<file path="src/rtl/ife_block_dispatch.sv">
// ---------------------------------------------------------------------------
// ife_block_dispatch
//   Accepts a block of BLOCK_SIZE instructions and issues them one beat at a
//   time, lowest pending slot first. When SKIP_NOP is set, NOP slots are
//   dropped. A block made only of NOPs still issues one beat (its last slot),
//   so every block ends with exactly one instr_last beat. The last beat of a
//   block and the next block's acceptance can share a cycle, so consecutive
//   blocks issue with no bubble between them.
//
// Ports
//   clk, rst_n      clock, asynchronous active-low reset
//   block_id_in     id of the offered block
//   block_in        offered instructions, slot 0 in the least-significant lane
//   valid_in        offered block is valid
//   ready_in        block accepted this cycle when valid_in is also high
//   instr_out       issued instruction
//   instr_block_id  id of the block that owns instr_out
//   instr_slot      slot index of instr_out within its block
//   instr_last      instr_out is the final beat of its block
//   valid_out       instruction beat valid
//   ready_out       downstream accepts the beat
//   flush           discard the block in flight (synchronous)
//   blocks_done     count of blocks fully dispatched, wraps at 2^16
//
// state | meaning
// IDLE  | no block held, ready for a new one
// ISSUE | block held, at least one pending slot left to issue
// ---------------------------------------------------------------------------
module ife_block_dispatch #(
    parameter int                     BLOCK_ID_WIDTH = 8,
    parameter int                     INSTR_WIDTH    = 32,
    parameter int                     BLOCK_SIZE     = 4,
    parameter int                     SKIP_NOP       = 1,
    parameter logic [INSTR_WIDTH-1:0] NOP_ENCODING   = INSTR_WIDTH'(32'h0000_0013),
    localparam int                    SLOT_W         = $clog2(BLOCK_SIZE)
) (
    input  logic                                   clk,
    input  logic                                   rst_n,
    input  logic [BLOCK_ID_WIDTH-1:0]              block_id_in,
    input  logic [BLOCK_SIZE-1:0][INSTR_WIDTH-1:0] block_in,
    input  logic                                   valid_in,
    output logic                                   ready_in,
    output logic [INSTR_WIDTH-1:0]                 instr_out,
    output logic [BLOCK_ID_WIDTH-1:0]              instr_block_id,
    output logic [SLOT_W-1:0]                      instr_slot,
    output logic                                   instr_last,
    output logic                                   valid_out,
    input  logic                                   ready_out,
    input  logic                                   flush,
    output logic [15:0]                            blocks_done
);

    typedef enum logic {
        IDLE  = 1'b0,
        ISSUE = 1'b1
    } state_t;

    state_t                                 state_q, state_d;
    logic [BLOCK_SIZE-1:0][INSTR_WIDTH-1:0] block_q, block_d;
    logic [BLOCK_ID_WIDTH-1:0]              id_q, id_d;
    logic [BLOCK_SIZE-1:0]                  pending_q, pending_d;
    logic [15:0]                            done_q, done_d;

    logic [BLOCK_SIZE-1:0] load_mask;
    logic [BLOCK_SIZE-1:0] slot_onehot;
    logic [SLOT_W-1:0]     slot;
    logic                  single;
    logic                  xfer_in;
    logic                  xfer_out;

    // Pending mask for the offered block; an all-NOP block falls back to its
    // last slot so it still produces a terminating beat.
    always_comb begin
        load_mask = '0;
        for (int i = 0; i < BLOCK_SIZE; i++) begin
            load_mask[i] = (SKIP_NOP == 0) || (block_in[i] != NOP_ENCODING);
        end
        if (load_mask == '0) begin
            load_mask[BLOCK_SIZE-1] = 1'b1;
        end
    end

    // Lowest set pending bit selects the slot to issue.
    always_comb begin
        slot = '0;
        for (int i = BLOCK_SIZE - 1; i >= 0; i--) begin
            if (pending_q[i]) begin
                slot = SLOT_W'(i);
            end
        end
        slot_onehot       = '0;
        slot_onehot[slot] = 1'b1;
    end

    assign single = (pending_q != '0) &&
                    ((pending_q & (pending_q - BLOCK_SIZE'(1))) == '0);

    assign valid_out      = (state_q == ISSUE);
    assign instr_out      = block_q[slot];
    assign instr_block_id = id_q;
    assign instr_slot     = slot;
    assign instr_last     = valid_out && single;
    assign blocks_done    = done_q;

    assign xfer_out = valid_out && ready_out;
    assign ready_in = ((state_q == IDLE) || (xfer_out && instr_last)) && !flush;
    assign xfer_in  = valid_in && ready_in;

    always_comb begin
        state_d   = state_q;
        block_d   = block_q;
        id_d      = id_q;
        pending_d = pending_q;
        done_d    = done_q;
        if (flush) begin
            state_d   = IDLE;
            pending_d = '0;
        end else begin
            if (xfer_out) begin
                pending_d = pending_q & ~slot_onehot;
                if (instr_last) begin
                    done_d  = done_q + 16'd1;
                    state_d = IDLE;
                end
            end
            // Loading after the issue update lets a new block replace a
            // finishing one in the same cycle.
            if (xfer_in) begin
                block_d   = block_in;
                id_d      = block_id_in;
                pending_d = load_mask;
                state_d   = ISSUE;
            end
        end
    end

    always_ff @(posedge clk or negedge rst_n) begin
        if (!rst_n) begin
            state_q   <= IDLE;
            block_q   <= '0;
            id_q      <= '0;
            pending_q <= '0;
            done_q    <= '0;
        end else begin
            state_q   <= state_d;
            block_q   <= block_d;
            id_q      <= id_d;
            pending_q <= pending_d;
            done_q    <= done_d;
        end
    end

endmodule
</file>
<file path="config.mk">
export PLATFORM = ihp-sg13g2
export DESIGN_NAME = ife_block_dispatch
export DESIGN_NICKNAME = d
export VERILOG_FILES = /design/src/rtl/ife_block_dispatch.sv
export SDC_FILE = /design/constraint.sdc
export NUM_CORES = 1
export LEC_CHECK = 0
export ABC_AREA = 1
export BUFFER_PORTS_ARGS = -buffer_cell sg13g2_buf_2
export CORE_ASPECT_RATIO = 0.8
export CORE_MARGIN = 20
export CORE_UTILIZATION = 45
export DETAILED_ROUTE_END_ITERATION = 12
export PLACE_DENSITY = 0.69
export SYNTH_ARGS = -nofsm -noshare
export SYNTH_HDL_FRONTEND = slang
export SYNTH_SLANG_ARGS = --single-unit
</file>
<file path="constraint.sdc">
create_clock -name clk -period 2 [get_ports clk]
set_input_delay 0.2 -clock clk [delete_from_list [all_inputs] [get_ports clk]]
set_output_delay 0.2 -clock clk [all_outputs]
set_load 0.02 [all_outputs]
</file>
# ---- After elaboration in Yosys (flattened, before gate mapping)
# Cells that the tools add are included.
dict set report word_totals {
  rom_bits 0
  reg_bits 157
  mem_bits_rw 0
  word_cells 54
  latch_bits 0
  n_memories 0
  output_inout_bits 61
  inputBits 141
}
dict set report op_classes {
  n_eq_ne 4
  reduce_logical 17
  addsub 2
  shift 0
  n_lt_le_gt_ge 2
  div 0
  bitwise_logic 5
  n_mux 16
  multipliers 0
}
# operator count
set ops {}
lappend ops {{32-bit by 5-bit != test with 1-bit output (second input constant)} 4}
lappend ops {{32-bit binary-select mux with 2-bit select} 1}
lappend ops {{32-bit 2-to-1 mux} 1}
lappend ops {{16-bit by 1-bit adder with 16-bit output (second input constant)} 1}
lappend ops {{4-bit 2-to-1 mux} 3}
lappend ops {{4-bit bitwise AND} 2}
lappend ops {{4-bit zero test} 2}
lappend ops {{2-bit 2-to-1 mux} 4}
lappend ops {{1-bit logical AND} 7}
lappend ops {{1-bit 2-to-1 mux} 6}
lappend ops {{3-bit nonzero test} 2}
lappend ops {{4-bit inverter} 1}
lappend ops {{2-bit AND reduction} 2}
lappend ops {{4-bit nonzero test} 1}
lappend ops {{4-bit by 1-bit subtractor with 4-bit output (second input constant)} 1}
lappend ops {{2-bit by 3-bit less-than comparator with 1-bit output (second input constant)} 1}
lappend ops {{3-bit AND reduction} 1}
lappend ops {{1-bit demux with 2-bit select} 1}
lappend ops {{2-bit by 1-bit >= comparator with 1-bit output (second input constant)} 1}
lappend ops {{1-bit inverter} 2}
lappend ops {{1-bit zero test} 1}
lappend ops {{1-bit logical OR} 1}

# ---- Depth between registers and ports, before layout
# Gate-level depths: netlist of the first run.
dict set report logic_depth {
  ltp_word 13
  depth_mapped 12
  mapped_depth_nobuf 12
}

# ---- Least setup slack after synthesis of the first run
# No wires, ideal clock.
dict set report synth_path {
  path_type {register to register}
  from {register done_q[0] (netlist: blocks_done[0])}
  to {register done_q[14] (netlist: blocks_done[14])}
  period_less_slack_ps 1455
  path_buffers 0
  setup_ps 125
  arrival_time_ps 1330
  stages_incl_launch_ff 9
  t_required_ps 1875
  slack_ps 545
  cell_sequence {dfrbpq_1 > nand2_1 > nor3_2 > nand3_1 > nor3_1 > nand4_1 > nor3_2 > nand3_1 > xnor2_1}
}
dict set report synth_via {
  elab_chain_cells 1
}
# item line_no
set synth_lines {}
lappend synth_lines {{start: declaration} 62} ;# logic [15:0] done_q, done_d;
lappend synth_lines {{start signal: assignment} 149} ;# done_q <= done_d;
lappend synth_lines {{16-bit by 1-bit adder with 16-bit output} 122} ;# done_d = done_q + 16'd1;
# Every way passes these cells.
# A chain may end at the register's enable or synchronous reset.

# ---- Worst setup path in the final report of the first run
dict set report layout_path {
  from {register pending_q[2]}
  to {output port instr_out[30]}
}
dict set report layout_via {
  elab_chain_cells 5
}
# item line_no
set layout_lines {}
lappend layout_lines {{start: declaration} 61} ;# logic [BLOCK_SIZE-1:0] pending_q, pending_d;
lappend layout_lines {{start signal: assignment} 148} ;# pending_q <= pending_d;
lappend layout_lines {{2-bit 2-to-1 mux (3 in a row)} 87} ;# if (pending_q[i]) begin
lappend layout_lines {{32-bit binary-select mux with 2-bit select} 99} ;# assign instr_out = block_q[slot];
lappend layout_lines {{32-bit 2-to-1 mux (implied by the code)} 99}
lappend layout_lines {{end: declaration} 43} ;# output logic [INSTR_WIDTH-1:0] instr_out,
# Every way passes these cells. The select of a mux whose other input is x is not followed.

==> impl_metrics.csv, run 1 <==
group,metric,value,unit
status,status,"finished, violations left",
status,failed_checks,"fanout limit",
floorplanning,die_area,45080,um2
yosys,synth_compound_area_share,10.19,%
placement,io_buffers,201,
layout,layout_common_cells,"buf_2 (211), dfrbpq_1 (157), nand2_1 (125)",
floorplanning,core,29030,um2
drt,drcViolationCount,0,
yosys,synth_area,13330,um2
layout,layout_commonest_cell,"buf_2",
clock_network,cts_tree,"done",
layout,final_cell_area,18040,um2
drt,vias,6400,
worst_setup_path,startpoint_type,"flip-flop",
yosys,synthCells,708,
worst_setup_path,endpoint_kind,"primary output",
sta,setup_viol,0,
yosys,ys_seq_elements,157,
global_routing,antenna_found_initial,0,
sta,fin_crit,1.853,ns
yosys,yosys-mux-area-fraction,13.88,%
sta,drv_slew,0,
global_routing,grt_pass1_wl,46.58,mm
sta,hold_violations,0,
layout,antenna_cells,0,
clock_network,cts.sinks,157,
yosys,yosys.cell_types.count,24,
worst_setup_path,cp.arrival,1.65,ns
clock_network,cts-root-buf,"buf_8",
layout,final_core_util,62.13,%
power,irDropWorstVdd,0.008788,V
placement,placed_area,15540,um2
placement,gp_congestion,0.5549,
clock_network,post-cts-setup-buffers,0,
floorplanning,tap_cells,0,
yosys,yosys.area_share.simple,12.51,%
worst_setup_path,crit_top_cell,"buf_2",
global_routing,grtUsageTotal,9.247,%
yosys,synth_seq_area_share,57.70,%
yosys,synth_xor_area_share,1.307,%
drt,ant_nets,0,
worst_setup_path,max_stage_delay,0.19,ns
floorplanning,die_width,232.4,um
sta,tns,0,ns
sta,fin_crit_sh,92.65,%
min_path,min_path_type,"primary input to flip-flop",
sta,max_freq,539.6,MHz
drt,vias_per_cell,5.981,
sta,drv_fanout,1,
floorplanning,die_y,193.9,um
drt,wl_per_cell,30.86,um
floorplanning,io_pins,202,
placement,placed_cells,959,
layout,nNetsFinal,1210,
sta,fin_skew,0.01820,ns
drt,drt_iter0_drc,283,
placement,dpl.hpwl,25.68,mm
power,leakage,838.9,nW
yosys,ys_warn_count,1,
global_routing,overflow,0,
yosys,synth_comb_area_leader,"multiplexers",
clock_network,clk_path_buf_depth,3,
yosys,synth_nets,849,
sta,fin_ws,0.1469,ns
clock_network,numCtsBuffers,49,
placement,detailedPlace.worstSlack,0.2382,ns
worst_setup_path,slowest_stage,"dfrbpq_1",
clock_network,cts.clk_slew.worst_paths,0.02,ns
worst_setup_path,required,1.80,ns
clock_network,clkLatencyLatePin,0.38,ns
sta,rsz0062_at_grt,"no",
drt,first_pass_iters,5,
layout,fin_cells,1070,
yosys,avgSynthCellArea,18.83,um2
sta,tightest_slew,0.4131,ns
worst_setup_path,cp_max_fo,8,
power,p_per_area,545.0,nW/um2
global_routing,grt_pass1_vias,6556,
worst_setup_path,timing_worst_setup_path_type,"flip-flop to primary output",
sta,slew_headroom,83.53,%
layout,drive_above_1_share,25.14,%
flow_run,cap_violations,0,
floorplanning,rows,40,
worst_setup_path,crit_chain,"inv_1 > a21o_1 > nand2_1 > buf_2 > buf_2 > buf_1 > nand2_1 > a22oi_1 > buf_2",
layout,area_growth,35.31,%
global_routing,grt_max_degree,17,
floorplanning,initial_utilization,45.92,%
clock_network,htreeDepth,5,
drt,routed_wl,33.02,mm
layer usage:
layer | global-route usage [%] | wire length, um
Metal2 | 21.83 | 16990
Metal3 | 15.83 | 15120
Metal4 | 0.03989 | 892
Metal5 | 0 | 25
final timing paths:
path / start / end / slack, ns / cells after the start
worst min register to register: blocks_done[15]$_DFFE_PN0P_ / blocks_done[15]$_DFFE_PN0P_ / 0.28 / 1
worst min-delay path: valid_in / valid_out$_DFFE_PN0P_ / 0.01 / 3
worst max-delay path: pending_q[2]$_DFFE_PN0P_ / instr_out[30] / 0.15 / 9
worst max register to register: pending_q[1]$_DFFE_PN0P_ / block_q[61]$_DFFE_PN0P_ / 0.22 / 10
max in group asynchronous: rst_n / block_q[65]$_DFFE_PN0P_ / 1.23 / 4
min in group asynchronous: rst_n / block_q[126]$_DFFE_PN0P_ / 0.09 / 1
Yosys cell counts:
library cell / instances / area (um2)
xnor2_1: 9 / 130.6
buf_2: 1 / 9.072
o21ai_1: 42 / 381.0
a22oi_1: 32 / 347.2
inv_1: 53 / 288.5
nor3_2: 3 / 48.99
nand2_1: 125 / 907.2
a21oi_1: 68 / 616.9
nor2_1: 5 / 36.29
buf_1: 40 / 290.3
nor2_2: 2 / 21.77
nand2b_1: 4 / 36.29
dfrbpq_1: 157 / 7691
mux2_1: 102 / 1851
nor4_1: 26 / 283.0
xor2_1: 3 / 43.55
nand4_1: 6 / 65.32
nand2_2: 1 / 10.89
nor3_1: 8 / 72.58
nand3b_1: 1 / 12.70
a21o_1: 1 / 12.70
nor2b_1: 4 / 36.29
nand3_1: 12 / 108.9
and2_1: 3 / 27.22
per-stage QoR:
stage / hold slack (ns) / total power, mW
6_report: 0.01468 / 9.830
5_1_grt: 0.0003841 / 10.16
4_1_cts: 0.0001877 / 9.784
3_5_place_dp: 0.2749 / 6.361
3_3_place_gp: 0.2707 / 6.349
2_1_floorplan: 0.2527 / 5.768
area by class of cell:
cell class | instances | area [um2]
clock buffers | 49 | 1504
fillers | 1416 | 10990
clock inverters | 3 | 16.33
flip-flops and latches | 157 | 7691
multi-input cells | 457 | 5051
inverters | 53 | 293.9
repair buffers | 351 | 3480
logic make-up (layout without fill, tap and decap cells):
logic type                count (synthesis)  count (layout)
buffers and inverters                    94             456
and+or+nand+nor                         200             200
muxes                                   102             102
xor gates and xnor gates                 12              12
DFF                                     157             157
AOI/OAI and AO/OA                       143             143
where the power goes:
part           internal (mW)  switching (mW)
registers               4.87           0.205
clock network           2.37            1.04
logic                  0.646           0.693
state kept, by name, summed over array words and instances (netlist names):
name / count
pending_q: 4
instr_block_id: 8
blocks_done: 16
valid_out: 1
block_q: 128
critical path: cells and delay by family, from the launching register on:
kind / cells / cell delay [ns]
AOI/OAI and AO/OA: 2 / 0.23
DFF: 1 / 0.19
and+or+nand+nor: 2 / 0.18
buffers and inverters: 5 / 0.70
repair_timing:
item                                   in CTS  in global routing
gates resized for setup                     0                  6
setup endpoints to repair                   0                 19
hold buffers                               11                 48
endpoints found under the hold margin      11                 48
(Power assumes the default switching activity.)
==> run 2: changes to the inputs <==
--- a/config.mk
+++ b/config.mk
@@ -5,13 +5,13 @@
 export SDC_FILE = /design/constraint.sdc
 export NUM_CORES = 1
 export LEC_CHECK = 0
-export ABC_AREA = 1
+export ABC_AREA = 0
 export BUFFER_PORTS_ARGS = -buffer_cell sg13g2_buf_2
 export CORE_ASPECT_RATIO = 0.8
 export CORE_MARGIN = 20
 export CORE_UTILIZATION = 45
 export DETAILED_ROUTE_END_ITERATION = 12
-export PLACE_DENSITY = 0.69
+export PLACE_DENSITY = 0.66
 export SYNTH_ARGS = -nofsm -noshare
 export SYNTH_HDL_FRONTEND = slang
 export SYNTH_SLANG_ARGS = --single-unit
==> run 2 against run 1 <==
Against the previous run:
- the flow still finishes with violations (fanout limit)
- hold slack better by 0.013 ns
- clock-buffer cell count unchanged
- final area down 7.0%
- register-to-register slack better by 0.20 ns
- sequential share of layout area up 3.2 points
- clock power about the same
- via count down 22%
- critical path depth down 3
- first-iteration DRC count down 13%
- area after synthesis up 0.64%
- critical path type unchanged
- highest routed layer is now Metal4
==> impl_metrics.csv, run 2 <==
group,metric,value,unit
global_routing,grtUsageTotal,8.705,%
yosys,avgSynthCellArea,26.62,um2
layout,regMostFlops,"block_q",
floorplanning,io_pins,202,
layout,drive_above_1_share,34.09,%
clock_network,cts_tree,"done",
clock_network,numCtsBuffers,49,
power,leakage,908.0,nW
worst_setup_path,cp.arrival,1.66,ns
global_routing,grt_pass1_vias,5756,
clock_network,cts-root-buf,"buf_8",
sta,rsz0062_at_grt,"no",
yosys,synth.most_common_cell,"dfrbpq_1",
layout,antenna_cells,0,
layout,fill_cells,1458,
yosys,synthTopCellsByArea,"dfrbpq_1 (57%), mux2_1 (19%), mux4_1 (9.1%)",
worst_setup_path,timing_worst_setup_path_type,"flip-flop to primary output",
layout,layout_common_cells,"buf_2 (211), dfrbpq_1 (157), mux2_1 (137)",
min_path,min_path_type,"primary input to flip-flop",
sta,fin_skew,0.003603,ns
layout,layout_commonest_cell,"buf_2",
min_path,hold_depth,2,
drt,vias_per_cell,6.285,
yosys,yosysTopAreaCellShare,57.33,%
clock_network,clk_path_buf_depth,3,
worst_setup_path,crit_chain,"nand2b_1 > a21oi_1 > buf_4 > buf_4 > mux4_1 > buf_2",
layout,largest_reg_flops,128,
power,irDropWorstVdd,0.008564,V
drt,drcViolationCount,0,
placement,io_buffers,201,
floorplanning,initial_utilization,46.10,%
worst_setup_path,max_stage_delay,0.27,ns
placement,gp_congestion,0.5933,
global_routing,antenna_found_initial,0,
layout,area_growth,24.98,%
drt,vias,4978,
min_path,min_to,"instr_block_id[7]$_DFFE_PN0P_",
min_path,hp-start,"block_id_in[7]",
flow_run,cap_violations,0,
power,p_per_area,603.4,nW/um2
yosys,synth_ff_type,"dfrbpq_1",
floorplanning,die_width,233.0,um
clock_network,htreeDepth,5,
worst_setup_path,endpoint_kind,"primary output",
worst_setup_path,slowest_stage,"mux4_1",
sta,hold_ws,0.02738,ns
drt,wl_per_cell,37.93,um
worst_setup_path,crit_top_cell,"buf_4",
placement,dpl.hpwl,24.56,mm
drt,ant_nets,0,
worst_setup_path,rrSetupSlack,0.42,ns
worst_setup_path,cp_max_fo,8,
sta,fin_crit,1.858,ns
sta,hold_violations,0,
yosys,synth_seq_area_share,57.33,%
yosys,synth_common_cells,"dfrbpq_1 (157), mux2_1 (137), mux4_1 (32), nor4_1 (31)",
clock_network,cts.sinks,157,
floorplanning,core,29100,um2
worst_setup_path,r2r_cells,7,
clock_network,cts.clk_slew.worst_paths,0.02,ns
clock_network,post-cts-setup-buffers,0,
layout,nNetsFinal,932,
global_routing,grt_pass1_wl,44.22,mm
yosys,synth_nets,645,
worst_setup_path,startpoint_type,"flip-flop",
drt,drt_iter0_drc,245,
status,failed_checks,"fanout limit",
worst_setup_path,cp-startpoint,"pending_q[2]$_DFFE_PN0P_",
worst_setup_path,r2r-start,"pending_q[2]$_DFFE_PN0P_",
sta,fin_crit_sh,92.92,%
yosys,ys_seq_elements,157,
yosys,yosys.area.top_type,"dfrbpq_1",
sta,drv_slew,0,
floorplanning,die_area,45310,um2
yosys,yosys.cell_types.count,32,
floorplanning,die_y,194.4,um
worst_setup_path,worstReg2RegEnd,"block_q[100]$_DFFE_PN0P_",
drt,first_pass_iters,4,
sta,drv_fanout,1,
sta,setup_viol,0,
yosys,ys_warn_count,1,
sta,tightest_slew,0.3140,ns
status,status,"finished, violations left",
floorplanning,rows,40,
global_routing,overflow,0,
clock_network,clkLatencyLatePin,0.37,ns
sta,max_freq,538.1,MHz
yosys,synthCells,504,
drt,routed_wl,30.04,mm
worst_setup_path,required,1.80,ns
floorplanning,tap_cells,0,
global_routing,grt_max_degree,17,
yosys,synth_area,13420,um2
sta,slew_headroom,87.48,%
sta,tns,0,ns
run 2: cell count changes in the layout (fill, tap and decap cells not counted), moves of 31 or more:
cell           previous run  this run
a21oi_1                  68         7
o21ai_1                  42         3
inv_1                    55        15
a22oi_1                  32         1
dlygate4sd3_1            59         2
mux4_1                    0        32
nand2_1                 125        11
mux2_1                  102       137
run 2: worst max-delay path, delay by kind of cell, from the launching register on:
kind,cells,cell delay (ns)
mux,1,0.27
flops,1,0.23
buf+inv,3,0.50
simple gates,1,0.12
compound gates,1,0.16
run 2: how the worst max path moves through the flow:
stage | to | slack (ns) | cells after the start
after global routing | instr_out[21] | 0.03 | 6
after global placement | instr_out[18] | 0.47 | 6
final | instr_out[24] | 0.14 | 6
after CTS | instr_out[18] | 0.03 | 6
after detailed placement | instr_out[27] | 0.42 | 6
after floorplan | instr_out[10] | 0.70 | 6
run 2: layout make-up:
class                   count  area (um2)  area share [%]
flip-flops and latches    157        7691           45.87
multi-input cells         302        5108           30.46
repair buffers            269        2382           14.21
clock buffers              49        1504           8.971
inverters                  12       65.32          0.3896
clock inverters             3       16.33         0.09739
run 2: repair_timing:
item | 4_1_cts | 5_1_grt
hold buffers | 1 | 1
endpoints found under the setup margin | 0 | 19
resized for setup | 0 | 5
hold endpoints to repair | 3 | 1
run 2: cells by family after synthesis:
logic type	Yosys count	share of synthesized area, %
xor gates and xnor gates	17	1.839
AOI/OAI and AO/OA	20	1.663
DFF	157	57.33
buffers and inverters	45	4.598
muxes	169	27.62
and+or+nand+nor	96	6.952
run 2: routing by layer:
| layer | GRT usage [%] | wire [um] | up-vias |
|---|---|---|---|
| Metal1 | - | - | 2614 |
| Metal2 | 19.54 | 15010 | 2330 |
| Metal3 | 15.62 | 14870 | 34 |
| Metal4 | 0 | 157 | 0 |
| Metal5 | 0 | 0 | - |
run 2: metrics by stage:
stage               area (um2)  worst slack, ns  instances  power (mW)  utilization [%]
CTS                      16730          0.03065        791       10.16            57.49
detailed placement       15190           0.4233        738       6.732            52.21
global placement         15190           0.4690        738       6.703            52.21
floorplan                13420           0.7027        504       6.141                -
global route             16770          0.03010        792       10.43            57.61
finish                   16770           0.1416        792       10.12            57.61
run 2: power breakdown:
group | internal (mW) | switching (mW)
registers | 4.98 | 0.238
clock network | 2.37 | 1.05
logic | 0.828 | 0.646
total | 8.18 | 1.94
==> run 3: changes to the inputs <==
--- a/config.mk
+++ b/config.mk
@@ -11,7 +11,7 @@
 export CORE_MARGIN = 20
 export CORE_UTILIZATION = 45
 export DETAILED_ROUTE_END_ITERATION = 12
-export PLACE_DENSITY = 0.66
+export PLACE_DENSITY = 0.67
 export SYNTH_ARGS = -nofsm -noshare
 export SYNTH_HDL_FRONTEND = slang
 export SYNTH_SLANG_ARGS = --single-unit
==> run 3 against run 2 <==
Against the previous run:
- the run still ends with fanout limit unresolved
- sequential power hardly changed
- largest power group unchanged
- combinational power hardly changed
- largest cell class unchanged
- hold slack better by 0.0039 ns
- global-route usage is 0.074 points higher
- power hardly changed
- clock-buffer cell count stayed put
- critical endpoint unchanged
- non-clock buffer count is 1 higher
- setup slack worse by 0.011 ns
- routed wire length is 0.59% higher
- via count is 2.0% higher
- critical path depth stayed put
- clock skew is 0.0021 ns higher
==> impl_metrics.csv, run 3 (synthesis gave the netlist of run 2 again) <==
group,metric,value,unit
status,status,"finished, violations left",
status,failed_checks,"fanout limit",
drt,routed_wl,30.22,mm
placement,detailedPlace.worstSlack,0.4899,ns
floorplanning,core,29100,um2
power,p_comb_share,14.7,%
global_routing,grt_pass1_wl,44.91,mm
sta,setup_viol,0,
worst_setup_path,path_delay_family,"buffers and inverters",
worst_setup_path,rrSetupSlack,0.49,ns
layout,final_cell_area,16770,um2
sta,max_freq,535.1,MHz
layout,layout_commonest_cell,"buf_2",
drt,metal3_length,14.40,mm
worst_setup_path,crit_cells,6,
min_path,min_path_type,"primary input to flip-flop",
worst_setup_path,cp.arrival,1.67,ns
sta,drv_fanout,1,
drt,vias,5078,
clock_network,clk_path_buf_depth,3,
flow_run,cap_violations,0,
drt,drcViolationCount,0,
worst_setup_path,startpoint_type,"flip-flop",
layout,regMostFlops,"block_q",
floorplanning,rows,40,
sta,tightest_slew,0.3177,ns
worst_setup_path,cp-startpoint,"pending_q[2]$_DFFE_PN0P_",
power,p_per_area,603.6,nW/um2
placement,placed_area,15220,um2
layout,antenna_cells,0,
layout,drive_above_1_share,33.17,%
clock_network,post_cts_resize_count,0,
power,p_seq_share,51.6,%
power,irDropWorstVdd,0.008316,V
clock_network,htreeDepth,5,
clock_network,numCtsBuffers,49,
layout,final_core_util,57.64,%
sta,rsz0062_at_grt,"no",
power,clock_power_share,33.8,%
power,swShare,19.21,%
floorplanning,die_y,194.4,um
worst_setup_path,cp_max_fo,7,
drt,wl_per_cell,38.11,um
layout,multiInputGateArea,5108,um2
placement,io_buffers,201,
layout,area_growth,25.03,%
sta,fin_ws,0.1310,ns
drt,wl_metal4,208,um
sta,drv_slew,0,
worst_setup_path,required,1.80,ns
drt,first_pass_iters,4,
worst_setup_path,critical_path_buf_inv_count,3,
power,power.switching,1.945,mW
layout,fill_cells,1428,
worst_setup_path,r2r_cells,7,
clock_network,cts-root-buf,"buf_8",
layout,layout_common_cells,"buf_2 (205), dfrbpq_1 (157), mux2_1 (137)",
layout,largest_reg_flops,128,
sta,fin_skew,0.005728,ns
clock_network,cts.clk_slew.worst_paths,0.03,ns
clock_network,hold_buffers,0,
worst_setup_path,endpoint,"instr_out[24]",
worst_setup_path,r2r-start,"pending_q[2]$_DFFE_PN0P_",
clock_network,post-cts-setup-buffers,0,
global_routing,grt_max_degree,17,
worst_setup_path,worstReg2RegEnd,"block_q[8]$_DFFE_PN0P_",
drt,vias_per_cell,6.404,
drt,wl_metal2,15.61,mm
drt,ant_nets,0,
placement,gp_congestion,0.5887,
power,p_int,8.178,mW
worst_setup_path,slowest_stage,"mux4_1",
floorplanning,die_area,45310,um2
power,leakage,910.4,nW
floorplanning,initial_utilization,46.10,%
sta,fin_crit_sh,93.45,%
sta,tns,0,ns
sta,fin_crit,1.869,ns
floorplanning,tap_cells,0,
global_routing,grtUsageTotal,8.779,%
worst_setup_path,crit_chain,"nand2b_1 > a21oi_1 > buf_4 > buf_1 > mux4_1 > buf_2",
sta,hold_violations,0,
clock_network,cts_tree,"done",
worst_setup_path,max_stage_delay,0.32,ns
floorplanning,die_width,233.0,um
layout,nNetsFinal,933,
global_routing,grt_pass1_vias,5841,
global_routing,antenna_found_initial,0,
clock_network,cts.sinks,157,
global_routing,overflow,0,
floorplanning,io_pins,202,
layout,register_area,7691,um2
drt,top_layer_used,"Metal4",
worst_setup_path,endpoint_kind,"primary output",
sta,slew_headroom,87.33,%
drt,drt_iter0_drc,223,
clock_network,clkLatencyLatePin,0.37,ns
placement,dpl.hpwl,24.73,mm
worst_setup_path,timing_worst_setup_path_type,"flip-flop to primary output",
## run 3: cell count changes in the layout (fill, tap and decap cells not counted)
cell   delta
buf_4     -3
buf_1     +8
buf_8     +2
buf_2     -6
## run 3: worst min path at each step
| stage | to | from | slack [ns] | cells after the start |
|---|---|---|---|---|
| 2_1_floorplan | block_q[0]$_DFFE_PN0P_ | rst_n | 0.30 | 0 |
| 3_3_place_gp | blocks_done[15]$_DFFE_PN0P_ | blocks_done[15]$_DFFE_PN0P_ | 0.27 | 1 |
| 3_5_place_dp | blocks_done[15]$_DFFE_PN0P_ | blocks_done[15]$_DFFE_PN0P_ | 0.27 | 1 |
| 4_1_cts | instr_block_id[2]$_DFFE_PN0P_ | block_id_in[2] | 0.007 | 2 |
| 5_1_grt | block_q[6]$_DFFE_PN0P_ | block_in[6] | 0.0003 | 2 |
| 6_report | block_q[51]$_DFFE_PN0P_ | block_in[51] | 0.03 | 2 |
## run 3: routing by layer
metal | global-route usage [%] | up-vias
Metal2 | 20.52 | 2416
Metal4 | 0 | 0
Metal3 | 15.12 | 40
Metal5 | 0 | -
Metal1 | - | 2622
## run 3: metrics by stage
| step | hold WS, ns | std cells | power, mW |
|---|---|---|---|
| 2_1_floorplan | 0.2970 | 504 | 6.141 |
| 3_3_place_gp | 0.2668 | 739 | 6.708 |
| 3_5_place_dp | 0.2716 | 739 | 6.748 |
| 4_1_cts | 0.006889 | 791 | 10.17 |
| 5_1_grt | 0.0003195 | 793 | 10.45 |
| 6_report | 0.03132 | 793 | 10.12 |
## run 3: power by group through the flow
stage / Sequential (mW) / Clock [mW] / Combinational [mW]
3_5_place_dp: 5.25 / 0 / 1.49
4_1_cts: 5.23 / 3.44 / 1.50
6_report: 5.22 / 3.42 / 1.48
2_1_floorplan: 5.18 / 0 / 0.962
5_1_grt: 5.27 / 3.59 / 1.59
3_3_place_gp: 5.24 / 0 / 1.47
## run 3: cell type report
cell class              instances  share of cell area, %
flip-flops and latches        157                  45.85
multi-input cells             302                  30.45
repair buffers                270                  14.25
clock buffers                  49                  8.967
inverters                      12                 0.3894
clock inverters                 3                0.09735
